### config.mk
export PLATFORM = asap7
export DESIGN_NAME = sync_fifo_param_flat
export DESIGN_NICKNAME = d
export VERILOG_FILES = /design/src/rtl/fifo_pkg.sv /design/src/rtl/sync_fifo_param_if.sv /design/src/rtl/fifo_sdp_ram.sv /design/src/rtl/sync_fifo_param.sv /design/src/flat_wrapper.sv
export SDC_FILE = /design/constraint.sdc
export NUM_CORES = 1
export LEC_CHECK = 0
export ABC_AREA = 1
export BUFFER_PORTS_ARGS = -buffer_cell BUFx4_ASAP7_75t_R
export CORE_UTILIZATION = 59
export CORNER = BC
export CTS_CLUSTER_SIZE = 20
export DETAILED_ROUTE_END_ITERATION = 16
export GPL_TIMING_DRIVEN = 0
export PLACE_DENSITY_LB_ADDON = 0.08
export SLEW_MARGIN = 0
export SYNTH_ARGS = -nofsm -noshare
export SYNTH_HDL_FRONTEND = slang
export SYNTH_SLANG_ARGS = --single-unit
### constraint.sdc
# times in ps, capacitances in fF
create_clock -name clk -period 650 [get_ports clk]
set_clock_uncertainty 10 [all_clocks]
set_input_delay 162.5 -clock clk [delete_from_list [all_inputs] [get_ports clk]]
set_output_delay 162.5 -clock clk [all_outputs]
set_load 10 [all_outputs]
### src/rtl/fifo_pkg.sv
// Shared helpers for the parametrised FIFO: counter sizing and legality
// checks on the parameter set, evaluated at elaboration time.
package fifo_pkg;

    // Occupancy needs one bit more than a pointer so that DEPTH fits.
    function automatic int cnt_w(input int depth);
        return $clog2(depth) + 1;
    endfunction

    function automatic bit is_pow2(input int n);
        return (n >= 2) && ((n & (n - 1)) == 0);
    endfunction

    // True when the whole parameter set describes a buildable FIFO.
    function automatic bit params_ok(input int width, input int depth,
                                     input int af_level, input int ae_level);
        return (width >= 1) && is_pow2(depth) &&
               (af_level >= 1) && (af_level <= depth) &&
               (ae_level >= 0) && (ae_level <= depth - 1);
    endfunction

endpackage

### src/rtl/sync_fifo_param_if.sv
// Producer/consumer handshake bundle for sync_fifo_param. The master side
// is the stage driving requests; the slave side is the FIFO itself.
interface sync_fifo_param_if
    import fifo_pkg::*;
#(
    parameter int WIDTH = 9,
    parameter int DEPTH = 8
);
    logic                      flush;
    logic                      wr_en;
    logic [WIDTH-1:0]          wr_data;
    logic                      rd_en;
    logic [WIDTH-1:0]          rd_data;
    logic                      rd_valid;
    logic                      full;
    logic                      empty;
    logic                      almost_full;
    logic                      almost_empty;
    logic [cnt_w(DEPTH)-1:0]   count;
    logic                      overflow;
    logic                      underflow;

    modport master (
        output flush, wr_en, wr_data, rd_en,
        input  rd_data, rd_valid, full, empty, almost_full, almost_empty,
               count, overflow, underflow
    );

    modport slave (
        input  flush, wr_en, wr_data, rd_en,
        output rd_data, rd_valid, full, empty, almost_full, almost_empty,
               count, overflow, underflow
    );
endinterface

### src/rtl/fifo_sdp_ram.sv
// Simple dual-port register array: one synchronous write port and one
// synchronous read port with a registered output. A read and a write to
// the same address on the same edge return the old contents.
module fifo_sdp_ram #(
    parameter int WIDTH = 9,
    parameter int DEPTH = 8
) (
    input  logic                     clk,
    input  logic                     rst,
    input  logic                     wr_en,
    input  logic [$clog2(DEPTH)-1:0] wr_addr,
    input  logic [WIDTH-1:0]         wr_data,
    input  logic                     rd_en,
    input  logic [$clog2(DEPTH)-1:0] rd_addr,
    output logic [WIDTH-1:0]         rd_data
);
    logic [WIDTH-1:0] mem [DEPTH];

    // Storage write port.
    // NOTE: the array is deliberately left out of reset; only the output
    // register is cleared, so the storage maps onto plain flops or LUT RAM.
    always_ff @(posedge clk) begin
        if (wr_en) begin
            mem[wr_addr] <= wr_data;
        end
    end

    // Registered read port; holds its last word when not reading.
    // NOTE: non-blocking assignments are what give read-before-write here:
    // both processes sample mem before either update lands.
    always_ff @(posedge clk) begin
        if (rst) begin
            rd_data <= '0;
        end else if (rd_en) begin
            rd_data <= mem[rd_addr];
        end
    end
endmodule

### src/rtl/sync_fifo_param.sv
// Parametrised single-clock FIFO with occupancy count, programmable
// almost-full/almost-empty levels, sticky error flags and synchronous flush.
// Pointers, count and flags live here; storage is in fifo_sdp_ram.
module sync_fifo_param
    import fifo_pkg::*;
#(
    parameter int WIDTH    = 9,
    parameter int DEPTH    = 8,
    parameter int AF_LEVEL = 6,
    parameter int AE_LEVEL = 2
) (
    input  logic                clk,
    input  logic                rst,
    sync_fifo_param_if.slave    bus
);
    localparam int PW = $clog2(DEPTH);
    localparam int CW = cnt_w(DEPTH);

    localparam logic [CW-1:0] DEPTH_C = CW'(DEPTH);
    localparam logic [CW-1:0] AF_C    = CW'(AF_LEVEL);
    localparam logic [CW-1:0] AE_C    = CW'(AE_LEVEL);

    if (!params_ok(WIDTH, DEPTH, AF_LEVEL, AE_LEVEL)) begin : g_bad_params
        $error("sync_fifo_param: illegal WIDTH/DEPTH/AF_LEVEL/AE_LEVEL");
    end

    logic [PW-1:0] wr_ptr;
    logic [PW-1:0] rd_ptr;
    logic [CW-1:0] count_q;
    logic          rd_valid_q;
    logic          overflow_q;
    logic          underflow_q;

    logic          full_c;
    logic          empty_c;
    logic          rd_accept;
    logic          wr_accept;
    logic          ram_we;
    logic          ram_re;

    // Flags come straight from the registered count.
    assign full_c  = (count_q == DEPTH_C);
    assign empty_c = (count_q == '0);

    // A full FIFO still takes a write when a read frees a slot on the same
    // edge; an empty FIFO never forwards a same-cycle write to the reader.
    assign rd_accept = bus.rd_en & ~empty_c;
    assign wr_accept = bus.wr_en & (~full_c | rd_accept);

    // Flush (and reset) swallow any request in that cycle.
    assign ram_we = wr_accept & ~bus.flush & ~rst;
    assign ram_re = rd_accept & ~bus.flush;

    // Pointer, occupancy, read-valid and sticky error bookkeeping.
    always_ff @(posedge clk) begin
        if (rst || bus.flush) begin
            wr_ptr      <= '0;
            rd_ptr      <= '0;
            count_q     <= '0;
            rd_valid_q  <= 1'b0;
            overflow_q  <= 1'b0;
            underflow_q <= 1'b0;
        end else begin
            if (wr_accept) begin
                wr_ptr <= wr_ptr + PW'(1);
            end
            if (rd_accept) begin
                rd_ptr <= rd_ptr + PW'(1);
            end
            case ({wr_accept, rd_accept})
                2'b10:   count_q <= count_q + CW'(1);
                2'b01:   count_q <= count_q - CW'(1);
                default: count_q <= count_q;
            endcase
            rd_valid_q  <= rd_accept;
            overflow_q  <= overflow_q  | (bus.wr_en & ~wr_accept);
            underflow_q <= underflow_q | (bus.rd_en & empty_c);
        end
    end

    fifo_sdp_ram #(
        .WIDTH (WIDTH),
        .DEPTH (DEPTH)
    ) u_ram (
        .clk     (clk),
        .rst     (rst),
        .wr_en   (ram_we),
        .wr_addr (wr_ptr),
        .wr_data (bus.wr_data),
        .rd_en   (ram_re),
        .rd_addr (rd_ptr),
        .rd_data (bus.rd_data)
    );

    // Drive the status side of the bundle.
    always_comb begin
        bus.rd_valid     = rd_valid_q;
        bus.full         = full_c;
        bus.empty        = empty_c;
        bus.almost_full  = (count_q >= AF_C);
        bus.almost_empty = (count_q <= AE_C);
        bus.count        = count_q;
        bus.overflow     = overflow_q;
        bus.underflow    = underflow_q;
    end
endmodule

### src/flat_wrapper.sv
// flat-port wrapper written by rule: the top's interface ports become plain ports
module sync_fifo_param_flat import fifo_pkg::*;
#(
    parameter int WIDTH    = 9,
    parameter int DEPTH    = 8,
    parameter int AF_LEVEL = 6,
    parameter int AE_LEVEL = 2
)
  (clk, rst, bus_flush, bus_wr_en, bus_wr_data, bus_rd_en, bus_rd_data, bus_rd_valid, bus_full, bus_empty, bus_almost_full, bus_almost_empty, bus_count, bus_overflow, bus_underflow);
  sync_fifo_param_if #(.WIDTH(WIDTH), .DEPTH(DEPTH)) bus_i ();
  input  logic clk;
  input  logic rst;
  input wire logic [$bits(bus_i.flush)-1:0] bus_flush;
  input wire logic [$bits(bus_i.wr_en)-1:0] bus_wr_en;
  input wire logic [$bits(bus_i.wr_data)-1:0] bus_wr_data;
  input wire logic [$bits(bus_i.rd_en)-1:0] bus_rd_en;
  output wire logic [$bits(bus_i.rd_data)-1:0] bus_rd_data;
  output wire logic [$bits(bus_i.rd_valid)-1:0] bus_rd_valid;
  output wire logic [$bits(bus_i.full)-1:0] bus_full;
  output wire logic [$bits(bus_i.empty)-1:0] bus_empty;
  output wire logic [$bits(bus_i.almost_full)-1:0] bus_almost_full;
  output wire logic [$bits(bus_i.almost_empty)-1:0] bus_almost_empty;
  output wire logic [$bits(bus_i.count)-1:0] bus_count;
  output wire logic [$bits(bus_i.overflow)-1:0] bus_overflow;
  output wire logic [$bits(bus_i.underflow)-1:0] bus_underflow;
  assign bus_i.flush = bus_flush;
  assign bus_i.wr_en = bus_wr_en;
  assign bus_i.wr_data = bus_wr_data;
  assign bus_i.rd_en = bus_rd_en;
  assign bus_rd_data = bus_i.rd_data;
  assign bus_rd_valid = bus_i.rd_valid;
  assign bus_full = bus_i.full;
  assign bus_empty = bus_i.empty;
  assign bus_almost_full = bus_i.almost_full;
  assign bus_almost_empty = bus_i.almost_empty;
  assign bus_count = bus_i.count;
  assign bus_overflow = bus_i.overflow;
  assign bus_underflow = bus_i.underflow;
  sync_fifo_param #(.WIDTH(WIDTH), .DEPTH(DEPTH), .AF_LEVEL(AF_LEVEL), .AE_LEVEL(AE_LEVEL)) u_core (.clk(clk), .rst(rst), .bus(bus_i));
endmodule
==> results of run 1 <==
-- metrics by stage --
stage | std cells | utilization | setup WS [ps]
finish | 676 | 0.662 | 307
global route | 676 | 0.662 | 299
CTS | 676 | 0.662 | 305
detailed placement | 660 | 0.647 | 298
global placement | 660 | 0.647 | 300
floorplan | 555 | - | 323
-- worst max-delay path, stage by stage (launching register included) --
cell and delay [ps]:
DFFHQNx1 47, INVx1 26, AO21x1 23, BUFx4 25
-- power breakdown --
group	total (mW)	internal (mW)	switching, mW
Clock	0.148	0.0742	0.0734
Sequential	0.246	0.238	0.00853
Combinational	0.0899	0.0398	0.0501
-- path summary, 6_finish.rpt --
kind                                          endpoint  slack, ps
worst max-delay path                   bus_almost_full        307
worst min-delay path            u_core.u_ram.mem[0][4]         35
worst max register to register  u_core.u_ram.mem[1][5]        420
worst min register to register  u_core.u_ram.mem[0][4]         35
-- state kept, by name (all words and copies together), names as in the netlist --
signal and flops:
u_core.u_ram.mem 72, u_core.u_ram.rd_data 9, u_core.bus.count 4, u_core.rd_ptr 3
u_core.wr_ptr 3, u_core.bus.overflow 1, u_core.bus.rd_valid 1, u_core.bus.underflow 1
-- cells in the final DEF, fill, tap and decap left out, drive strengths merged --
cell type	netlist	layout
OA21	77	77
NAND3	5	5
AOI21	42	42
OR2	1	1
OA211	1	1
INV	43	44
DFFHQN	94	94
NOR3	36	36
AND2	11	11
OAI21	39	39
XOR2	1	1
FA	1	1
BUF	39	77
AND3	3	3
NOR2	86	86
AO21	21	21
NAND2	55	55
-- final cells by class --
| class | instances | area (µm²) | area share |
|---|---|---|---|
| Multi-Input combinational cell | 379 | 42.9 | 0.516 |
| Sequential cell | 94 | 27.4 | 0.330 |
| Buffer | 39 | 4.13 | 0.0496 |
| Tap cell | 82 | 2.39 | 0.0288 |
| Timing Repair Buffer | 23 | 2.35 | 0.0282 |
| Inverter | 43 | 2.00 | 0.0240 |
| Clock buffer | 15 | 1.92 | 0.0231 |
| Clock inverter | 1 | 0.0729 | 0.000877 |
-- per-layer routing --
metal / GRT usage / up-vias
M2: 0.259 / 2640
M3: 0.200 / 221
M6: 0 / 0
M4: 0.0214 / 29
M5: 0.0293 / 0
M1: - / 1872
M7: 0 / -
-- logic make-up (layout without fill, tap and decap cells) --
| logic type | count (synthesis) | count (layout) |
|---|---|---|
| adder cells (fa/ha/maj) | 1 | 1 |
| XOR/XNOR | 1 | 1 |
| AO/OA/AOI/OAI | 180 | 180 |
| buffers and inverters | 82 | 121 |
| AND/OR/NAND/NOR | 197 | 197 |
| flip-flops | 94 | 94 |
==> flow_metrics.py, run 1 <==
metrics = {
    "worst_setup_path": {
        "rr_startpoint": "u_core.bus.count[0]",
        "critical_path.max_fanout": 6,
        "cp-end-kind": "output port",
        "cp-startpoint": "u_core.bus.count[1]",
        "reg2reg_depth": 8,
        "crit_type": "reg -> out",
        "critPathLaunchType": "flop",
        "arrival_ps": 171,
        "critPathRequiredTime_ps": 478,
    },
    "sta": {
        "setup_viol": 0,
        "min_period_ps": 343,
        "fmax_ghz": 2.91,
        "min_period_over_period": 0.528,
        "final-max-slew-violation-count": 0,
        "worst-slew-pin-transition_ps": 87.4,
        "rsz0062_at_grt": "false",
        "hold_ws_ps": 35.3,
        "relSlewSlack": 0.727,
        "tns_ps": 0,
        "hold_viol": 0,
    },
    "yosys": {
        "synth_nets": 570,
        "yosysMostFrequentCell": "DFFHQNx1",
        "synthDistinctLibCells": 27,
        "synth-seq-area-share": 0.359,
        "yosys.area_share.simple": 0.304,
        "netlist_area_um2": 76.4,
        "yosysTopAreaCell": "DFFHQNx1",
        "ys_warn_count": 1,
        "synth_xor_area_frac": 0.00210,
        "synth_flop_cell": "DFFHQNx1",
        "synth_commonest_cells": "DFFHQNx1, OA21x2, NAND2x1, NOR2x1, AOI21x1",
        "synth_top_area_frac": 0.359,
        "netlist_instances": 555,
        "synth-compound-area-share": 0.252,
        "synth_comb_area_leader": "simple AND/OR/NAND/NOR gates",
        "ys_async_sr_fraction": 0,
        "ys_ff_latch": 94,
        "ys_top_cells_by_area": "DFFHQNx1, OA21x2, NOR3x1, NOR2x2, AOI21x1",
        "syn_avg_cell_area_um2": 0.138,
        "synth_fa_ha_area_frac": 0.00267,
    },
    "clock_network": {
        "cts_tree": "done",
        "clk_pin_slew_ps": 19,
        "clock-sinks": 94,
        "cts_setup_buffers": 0,
        "h-tree-depth": 3,
        "cts_root_buffer": "BUFx4",
        "cts_buffers": 9,
        "hold_buffers": 0,
        "cts-resized-gates": 0,
        "cts_buffer_depth": 2,
        "worstSkewPairLatency_ps": 50,
    },
    "detailed_routing": {
        "wl_m4_um": 103,
        "drc": 0,
        "routed.top_layer": "M5",
        "vias": 4762,
        "wl_m2_um": 605,
        "wl_m3_um": 697,
        "ant_nets": 0,
        "viasPerCell": 7.04,
        "drt_iter0_markers": 59,
        "wirelength_um": 1440,
        "first_pass_iters": 4,
        "wl_per_cell_um": 2.13,
    },
    "finish": {
        "fillers": 671,
        "syn_to_final_growth_pct": 8.81,
        "final_cell_area_um2": 83.2,
        "drive_gt1_frac": 0.367,
        "antenna_cells": 0,
        "nets": 604,
    },
    "power_and_ir_drop": {
        "powerDensity_mw_per_mm2": 5820,
        "vdd_drop_max_uv": 1870,
        "p_leak_nw": 56.7,
        "finalPower_mw": 0.484,
    },
    "worst_hold_path": {
        "worstHoldPathCells": 2,
        "hold_path.class": "reg -> reg",
        "worst_hold_startpoint": "u_core.u_ram.mem[0][4]",
    },
    "placed_design": {
        "io_buffer_count": 23,
        "globalplace.congestion": 0.554,
        "hpwl_um": 1030,
        "place_area_um2": 81.2,
    },
    "status": {
        "outcome": "finished, final reports clean",
    },
    "die": {
        "fp.dieH_um": 13.4,
        "initial_core_util": 0.609,
        "die_area_um2": 179,
        "die_x_um": 13.4,
        "rows": 41,
        "core_area_um2": 126,
        "pin_count": 34,
    },
    "global_routing": {
        "grt_pass1_vias": 4386,
        "grt_usage": 0.104,
        "overflow": 0,
        "grt_first_pass_wirelength_um": 2300,
        "grt_max_degree": 15,
    },
    "run": {
        "maxCapViolCount": 0,
    },
}
Power figures use the tool's default switching activity.
==> run 2, diff against run 1 <==
ABC_AREA = 0   (was 1)
CORE_UTILIZATION = 55   (was 59)
clock period = 280 ps   (was 650 ps; I/O delays follow)
==> flow_metrics.py, run 2 <==
metrics = {
    "detailed_routing": {
        "wl_m3_um": 592,
        "drc": 0,
        "wirelength_um": 1260,
        "wl_m4_um": 104,
        "first_pass_iters": 3,
        "wl_m2_um": 521,
        "viasPerCell": 6.90,
        "vias": 4218,
        "wl_per_cell_um": 2.06,
        "drt_iter0_markers": 70,
        "ant_nets": 0,
        "routed.top_layer": "M5",
    },
    "worst_setup_path": {
        "r2r_setup_slack_ps": 10,
        "cp-startpoint": "u_core.bus.count[0]",
        "arrival_ps": 302,
        "critPathLaunchType": "flop",
        "reg2reg_depth": 11,
        "rr_startpoint": "u_core.bus.count[0]",
        "regToRegEndpoint": "u_core.bus.count[2]",
        "critPathRequiredTime_ps": 312,
        "endpoint": "u_core.bus.count[2]",
        "critical_path.max_fanout": 6,
        "crit_type": "reg -> reg",
        "cp-end-kind": "flop",
    },
    "die": {
        "die_area_um2": 165,
        "initial_core_util": 0.569,
        "pin_count": 34,
        "fp.dieH_um": 12.8,
        "rows": 39,
        "die_x_um": 12.8,
        "core_area_um2": 114,
    },
    "run": {
        "maxCapViolCount": 0,
    },
    "finish": {
        "final_cell_mix": "DFFHQNx1, NAND2x1, INVx1, OA21x2, BUFx4",
        "largest_reg_flops": 72,
        "fin_util": 0.638,
        "fillers": 590,
        "syn_to_final_growth_pct": 12.1,
        "drive_gt1_frac": 0.381,
        "final_common_cell": "DFFHQNx1",
        "nets": 543,
        "regMostFlops": "u_core.u_ram.mem",
        "final_cell_area_um2": 72.6,
        "antenna_cells": 0,
    },
    "sta": {
        "final-max-slew-violation-count": 0,
        "min_period_ps": 270,
        "worst-slew-pin-transition_ps": 45.5,
        "setup_ws_ps": 9.65,
        "relSlewSlack": 0.858,
        "setup_viol": 0,
        "fmax_ghz": 3.70,
        "hold_viol": 0,
        "rsz0062_at_grt": "false",
        "min_period_over_period": 0.966,
    },
    "yosys": {
        "synth_comb_area_leader": "simple AND/OR/NAND/NOR gates",
        "synth_nets": 498,
        "ys_warn_count": 1,
        "synth_flop_cell": "DFFHQNx1",
        "yosysTopAreaCell": "DFFHQNx1",
        "synth_commonest_cells": "DFFHQNx1, NAND2x1, INVx1, OA21x2, OA211x2",
        "netlist_instances": 483,
        "ys_top_cells_by_area": "DFFHQNx1, NAND2x1, OA21x2, OA211x2, NOR2x1",
        "yosys.area_share.simple": 0.226,
        "synth_top_area_frac": 0.424,
        "synth-seq-area-share": 0.424,
        "synth_fa_ha_area_frac": 0.00315,
        "synthDistinctLibCells": 33,
        "syn_avg_cell_area_um2": 0.134,
        "yosysMostFrequentCell": "DFFHQNx1",
        "ys_ff_latch": 94,
        "synth_xor_area_frac": 0.0201,
        "ys_async_sr_fraction": 0,
        "synth-compound-area-share": 0.216,
        "netlist_area_um2": 64.7,
    },
    "placed_design": {
        "globalplace.congestion": 0.590,
        "io_buffer_count": 32,
        "hpwl_um": 895,
        "dp_slack_ps": -17.3,
        "place_area_um2": 70.3,
    },
    "power_and_ir_drop": {
        "p_leak_nw": 53.2,
        "vdd_drop_max_uv": 7650,
        "powerDensity_mw_per_mm2": 15700,
        "finalPower_mw": 1.14,
    },
    "clock_network": {
        "cts_buffers": 9,
        "clock-sinks": 94,
        "clk_pin_slew_ps": 20,
        "worstSkewPairLatency_ps": 50,
        "cts_root_buffer": "BUFx4",
        "hold_buffers": 0,
        "cts_buffer_depth": 2,
        "cts_tree": "done",
        "h-tree-depth": 3,
    },
    "status": {
        "outcome": "finished, final reports clean",
    },
    "global_routing": {
        "grt_pass1_vias": 3897,
        "grt_usage": 0.0972,
        "overflow": 0,
        "grt_max_degree": 15,
        "grt_first_pass_wirelength_um": 1980,
    },
    "worst_hold_path": {
        "hold_path.class": "reg -> reg",
    },
}
-- run 2: cell families (layout without fill, tap and decap cells) --
group                    after synthesis  count (layout)
buffers and inverters                 91             141
flip-flops                            94              94
adder cells (fa/ha/maj)                1               1
AND/OR/NAND/NOR                      159             159
AO/OA/AOI/OAI                        130             130
XOR/XNOR                               8               8
-- run 2: final cells by class --
type	instances	area [µm²]	area share
multi-input combinational	298	30.2	0.416
sequential	94	27.5	0.378
buffer	30	4.43	0.0611
timing repair buffer	35	3.53	0.0486
inverter	60	2.64	0.0364
tap	78	2.27	0.0313
clock buffer	15	1.97	0.0271
clock inverter	1	0.0729	0.00100
-- run 2: report_power, final --
| part | switching, mW | internal [mW] |
|---|---|---|
| combinational | 0.0907 | 0.107 |
| sequential | 0.0314 | 0.566 |
| clock | 0.167 | 0.176 |
-- run 2: metal layers --
metal,up-vias,track usage
M7,-,0
M6,0,0
M5,0,0.0342
M4,31,0.0317
M3,194,0.184
M2,2304,0.228
M1,1689,-
-- run 2: what timing repair did --
item                                    4_1_cts  5_1_grt
endpoints found under the setup margin        0        1
resized for setup                             0        2
setup buffers                                 0        3
-- run 2: worst min path at each step --
stage                                      start                endpoint  slack (ps)  cells after the start
after global routing              bus_wr_data[3]  u_core.u_ram.mem[7][3]          32                      2
after floorplan           u_core.u_ram.mem[3][8]  u_core.u_ram.mem[3][8]          34                      2
after global placement    u_core.u_ram.mem[3][8]  u_core.u_ram.mem[3][8]          35                      2
final                     u_core.u_ram.mem[7][4]  u_core.u_ram.mem[7][4]          35                      2
after CTS                         bus_wr_data[3]  u_core.u_ram.mem[1][3]          34                      2
after detailed placement  u_core.u_ram.mem[5][8]  u_core.u_ram.mem[5][8]          35                      2
-- run 2: through the flow --
| stage | instances | hold WS, ps | setup TNS, ps |
|---|---|---|---|
| after floorplan | 483 | 33.7 | 0 |
| after global placement | 593 | 34.7 | -15.4 |
| after detailed placement | 593 | 34.5 | -17.3 |
| after CTS | 609 | 34.3 | 0 |
| after global routing | 611 | 31.9 | 0 |
| final | 611 | 35.2 | 0 |
-- run 2: worst max-delay path, cell delays in order, from the launching register on --
cell	delay (ps)
DFFHQNx1	42
BUFx6f	15
AND4x2	25
BUFx4f	15
OR2x2	25
NOR2x2	12
FAx1	23
INVx1	9
OR4x1	25
OA211x2	26
XNOR2x2	21
AND2x2	14
==> run 3, diff against run 2 <==
ABC_AREA = 1   (was 0)
==> flow_metrics.py, run 3 (synthesized netlist as in run 1, its figures left out) <==
metrics = {
    "status": {
        "outcome": "finished, final reports clean",
    },
    "detailed_routing": {
        "wl_m2_um": 627,
        "wl_per_cell_um": 2.12,
        "wl_m4_um": 98,
        "ant_nets": 0,
        "drc": 0,
        "wirelength_um": 1440,
        "wl_m3_um": 685,
        "first_pass_iters": 3,
        "viasPerCell": 6.85,
        "vias": 4655,
        "drt_iter0_markers": 78,
    },
    "clock_network": {
        "hold_buffers": 0,
        "cts_setup_buffers": 0,
        "cts_buffer_depth": 2,
        "clock-sinks": 94,
        "cts_tree": "done",
        "h-tree-depth": 3,
        "clk_pin_slew_ps": 20,
        "cts_root_buffer": "BUFx4",
        "cts_buffers": 9,
        "worstSkewPairLatency_ps": 49,
        "cts-resized-gates": 0,
    },
    "worst_setup_path": {
        "crit_chain": "INVx1 > AO21x1 > BUFx4",
        "reg2reg_depth": 11,
        "critPathLaunchType": "flop",
        "endpoint": "bus_almost_full",
        "cp-end-kind": "output port",
        "critPathRequiredTime_ps": 200,
        "critical_path.max_fanout": 6,
        "critPathTopFamily": "buffers and inverters",
        "cp.depth": 3,
        "arrival_ps": 172,
        "r2r_setup_slack_ps": 50,
        "regToRegEndpoint": "u_core.bus.count[2]",
        "rr_startpoint": "u_core.bus.count[3]",
        "crit_type": "reg -> out",
        "path_buf_inv": 2,
        "slowest_stage": "DFFHQNx1",
        "critical-path-max-stage-delay_ps": 47,
        "cp-startpoint": "u_core.bus.count[1]",
    },
    "sta": {
        "min_period_over_period": 0.898,
        "worst-slew-pin-transition_ps": 90.4,
        "final-max-slew-violation-count": 0,
        "setup_viol": 0,
        "hold_viol": 0,
        "fmax_ghz": 3.98,
        "setup_ws_ps": 28.5,
        "rsz0062_at_grt": "false",
        "min_period_ps": 252,
        "tns_ps": 0,
        "relSlewSlack": 0.718,
    },
    "power_and_ir_drop": {
        "p_sw_frac": 0.274,
        "vdd_drop_max_uv": 5500,
        "p_switching_mw": 0.308,
        "pwr-share-clk": 0.306,
        "p_leak_nw": 56.7,
        "p_int_mw": 0.817,
        "powerDensity_mw_per_mm2": 13500,
        "pwr-share-comb": 0.186,
        "power_frac_seq": 0.509,
        "finalPower_mw": 1.13,
    },
    "placed_design": {
        "place_area_um2": 81.3,
        "io_buffer_count": 23,
        "globalplace.congestion": 0.559,
        "dp_slack_ps": 21.0,
        "hpwl_um": 1060,
    },
    "die": {
        "core_area_um2": 136,
        "initial_core_util": 0.562,
        "rows": 43,
        "die_area_um2": 190,
        "fp.dieH_um": 13.8,
        "die_x_um": 13.8,
        "pin_count": 34,
    },
    "finish": {
        "syn_to_final_growth_pct": 8.97,
        "final_cell_mix": "DFFHQNx1, OA21x2, NAND2x1, NOR2x1, AOI21x1",
        "drive_gt1_frac": 0.367,
        "antenna_cells": 0,
        "regMostFlops": "u_core.u_ram.mem",
        "final_cell_area_um2": 83.3,
        "final_common_cell": "DFFHQNx1",
        "nets": 604,
        "largest_reg_flops": 72,
    },
    "global_routing": {
        "grt_first_pass_wirelength_um": 2300,
        "grt_max_degree": 15,
        "overflow": 0,
        "grt_pass1_vias": 4330,
        "grt_usage": 0.0970,
    },
    "worst_hold_path": {
        "hold_path.class": "in -> reg",
    },
    "run": {
        "maxCapViolCount": 0,
    },
}
[run 3: worst min-delay path by stage]
| stage | start | end | depth (start not counted) | slack (ps) |
|---|---|---|---|---|
| 5_1_grt | rst | u_core.u_ram.rd_data[0] | 2 | 22 |
| 2_1_floorplan | u_core.u_ram.mem[0][0] | u_core.u_ram.mem[0][0] | 2 | 34 |
| 3_5_place_dp | u_core.u_ram.mem[0][5] | u_core.u_ram.mem[0][5] | 2 | 35 |
| 3_3_place_gp | u_core.u_ram.mem[0][7] | u_core.u_ram.mem[0][7] | 2 | 35 |
| 4_1_cts | rst | u_core.u_ram.rd_data[0] | 2 | 23 |
| 6_report | rst | u_core.u_ram.rd_data[0] | 2 | 23 |
[run 3: per-stage QoR]
step                      utilization  cells  hold WS (ps)
after floorplan                     -    555          34.0
after global placement          0.597    664          35.2
after detailed placement        0.597    664          35.0
after CTS                       0.612    680          22.7
after global routing            0.612    680          21.8
final                           0.612    680          22.9
[run 3: final cells by class]
class                           count  area (µm²)
Fill cell                         726        52.8
Sequential cell                    94        27.4
Clock buffer                       15        1.92
Inverter                           43        2.00
Timing Repair Buffer               23        2.35
Tap cell                           86        2.51
Multi-Input combinational cell    379        42.9
Buffer                             39        4.13
Clock inverter                      1      0.0729
[run 3: power groups by stage]
| stage | Sequential, mW | Clock, mW | Combinational, mW |
|---|---|---|---|
| floorplan | 0.591 | 0 | 0.183 |
| global placement | 0.593 | 0 | 0.207 |
| detailed placement | 0.593 | 0 | 0.209 |
| CTS | 0.572 | 0.346 | 0.210 |
| global route | 0.574 | 0.360 | 0.218 |
| finish | 0.572 | 0.344 | 0.209 |
[run 3: layer usage]
layer / global-route usage / part of all wire / vias to the layer above
M1: - / - / 1872
M2: 0.243 / 0.44 / 2550
M3: 0.184 / 0.48 / 198
M4: 0.0178 / 0.068 / 35
M5: 0.0283 / 0.021 / 0
M6: 0 / 0 / 0
M7: 0 / 0 / -
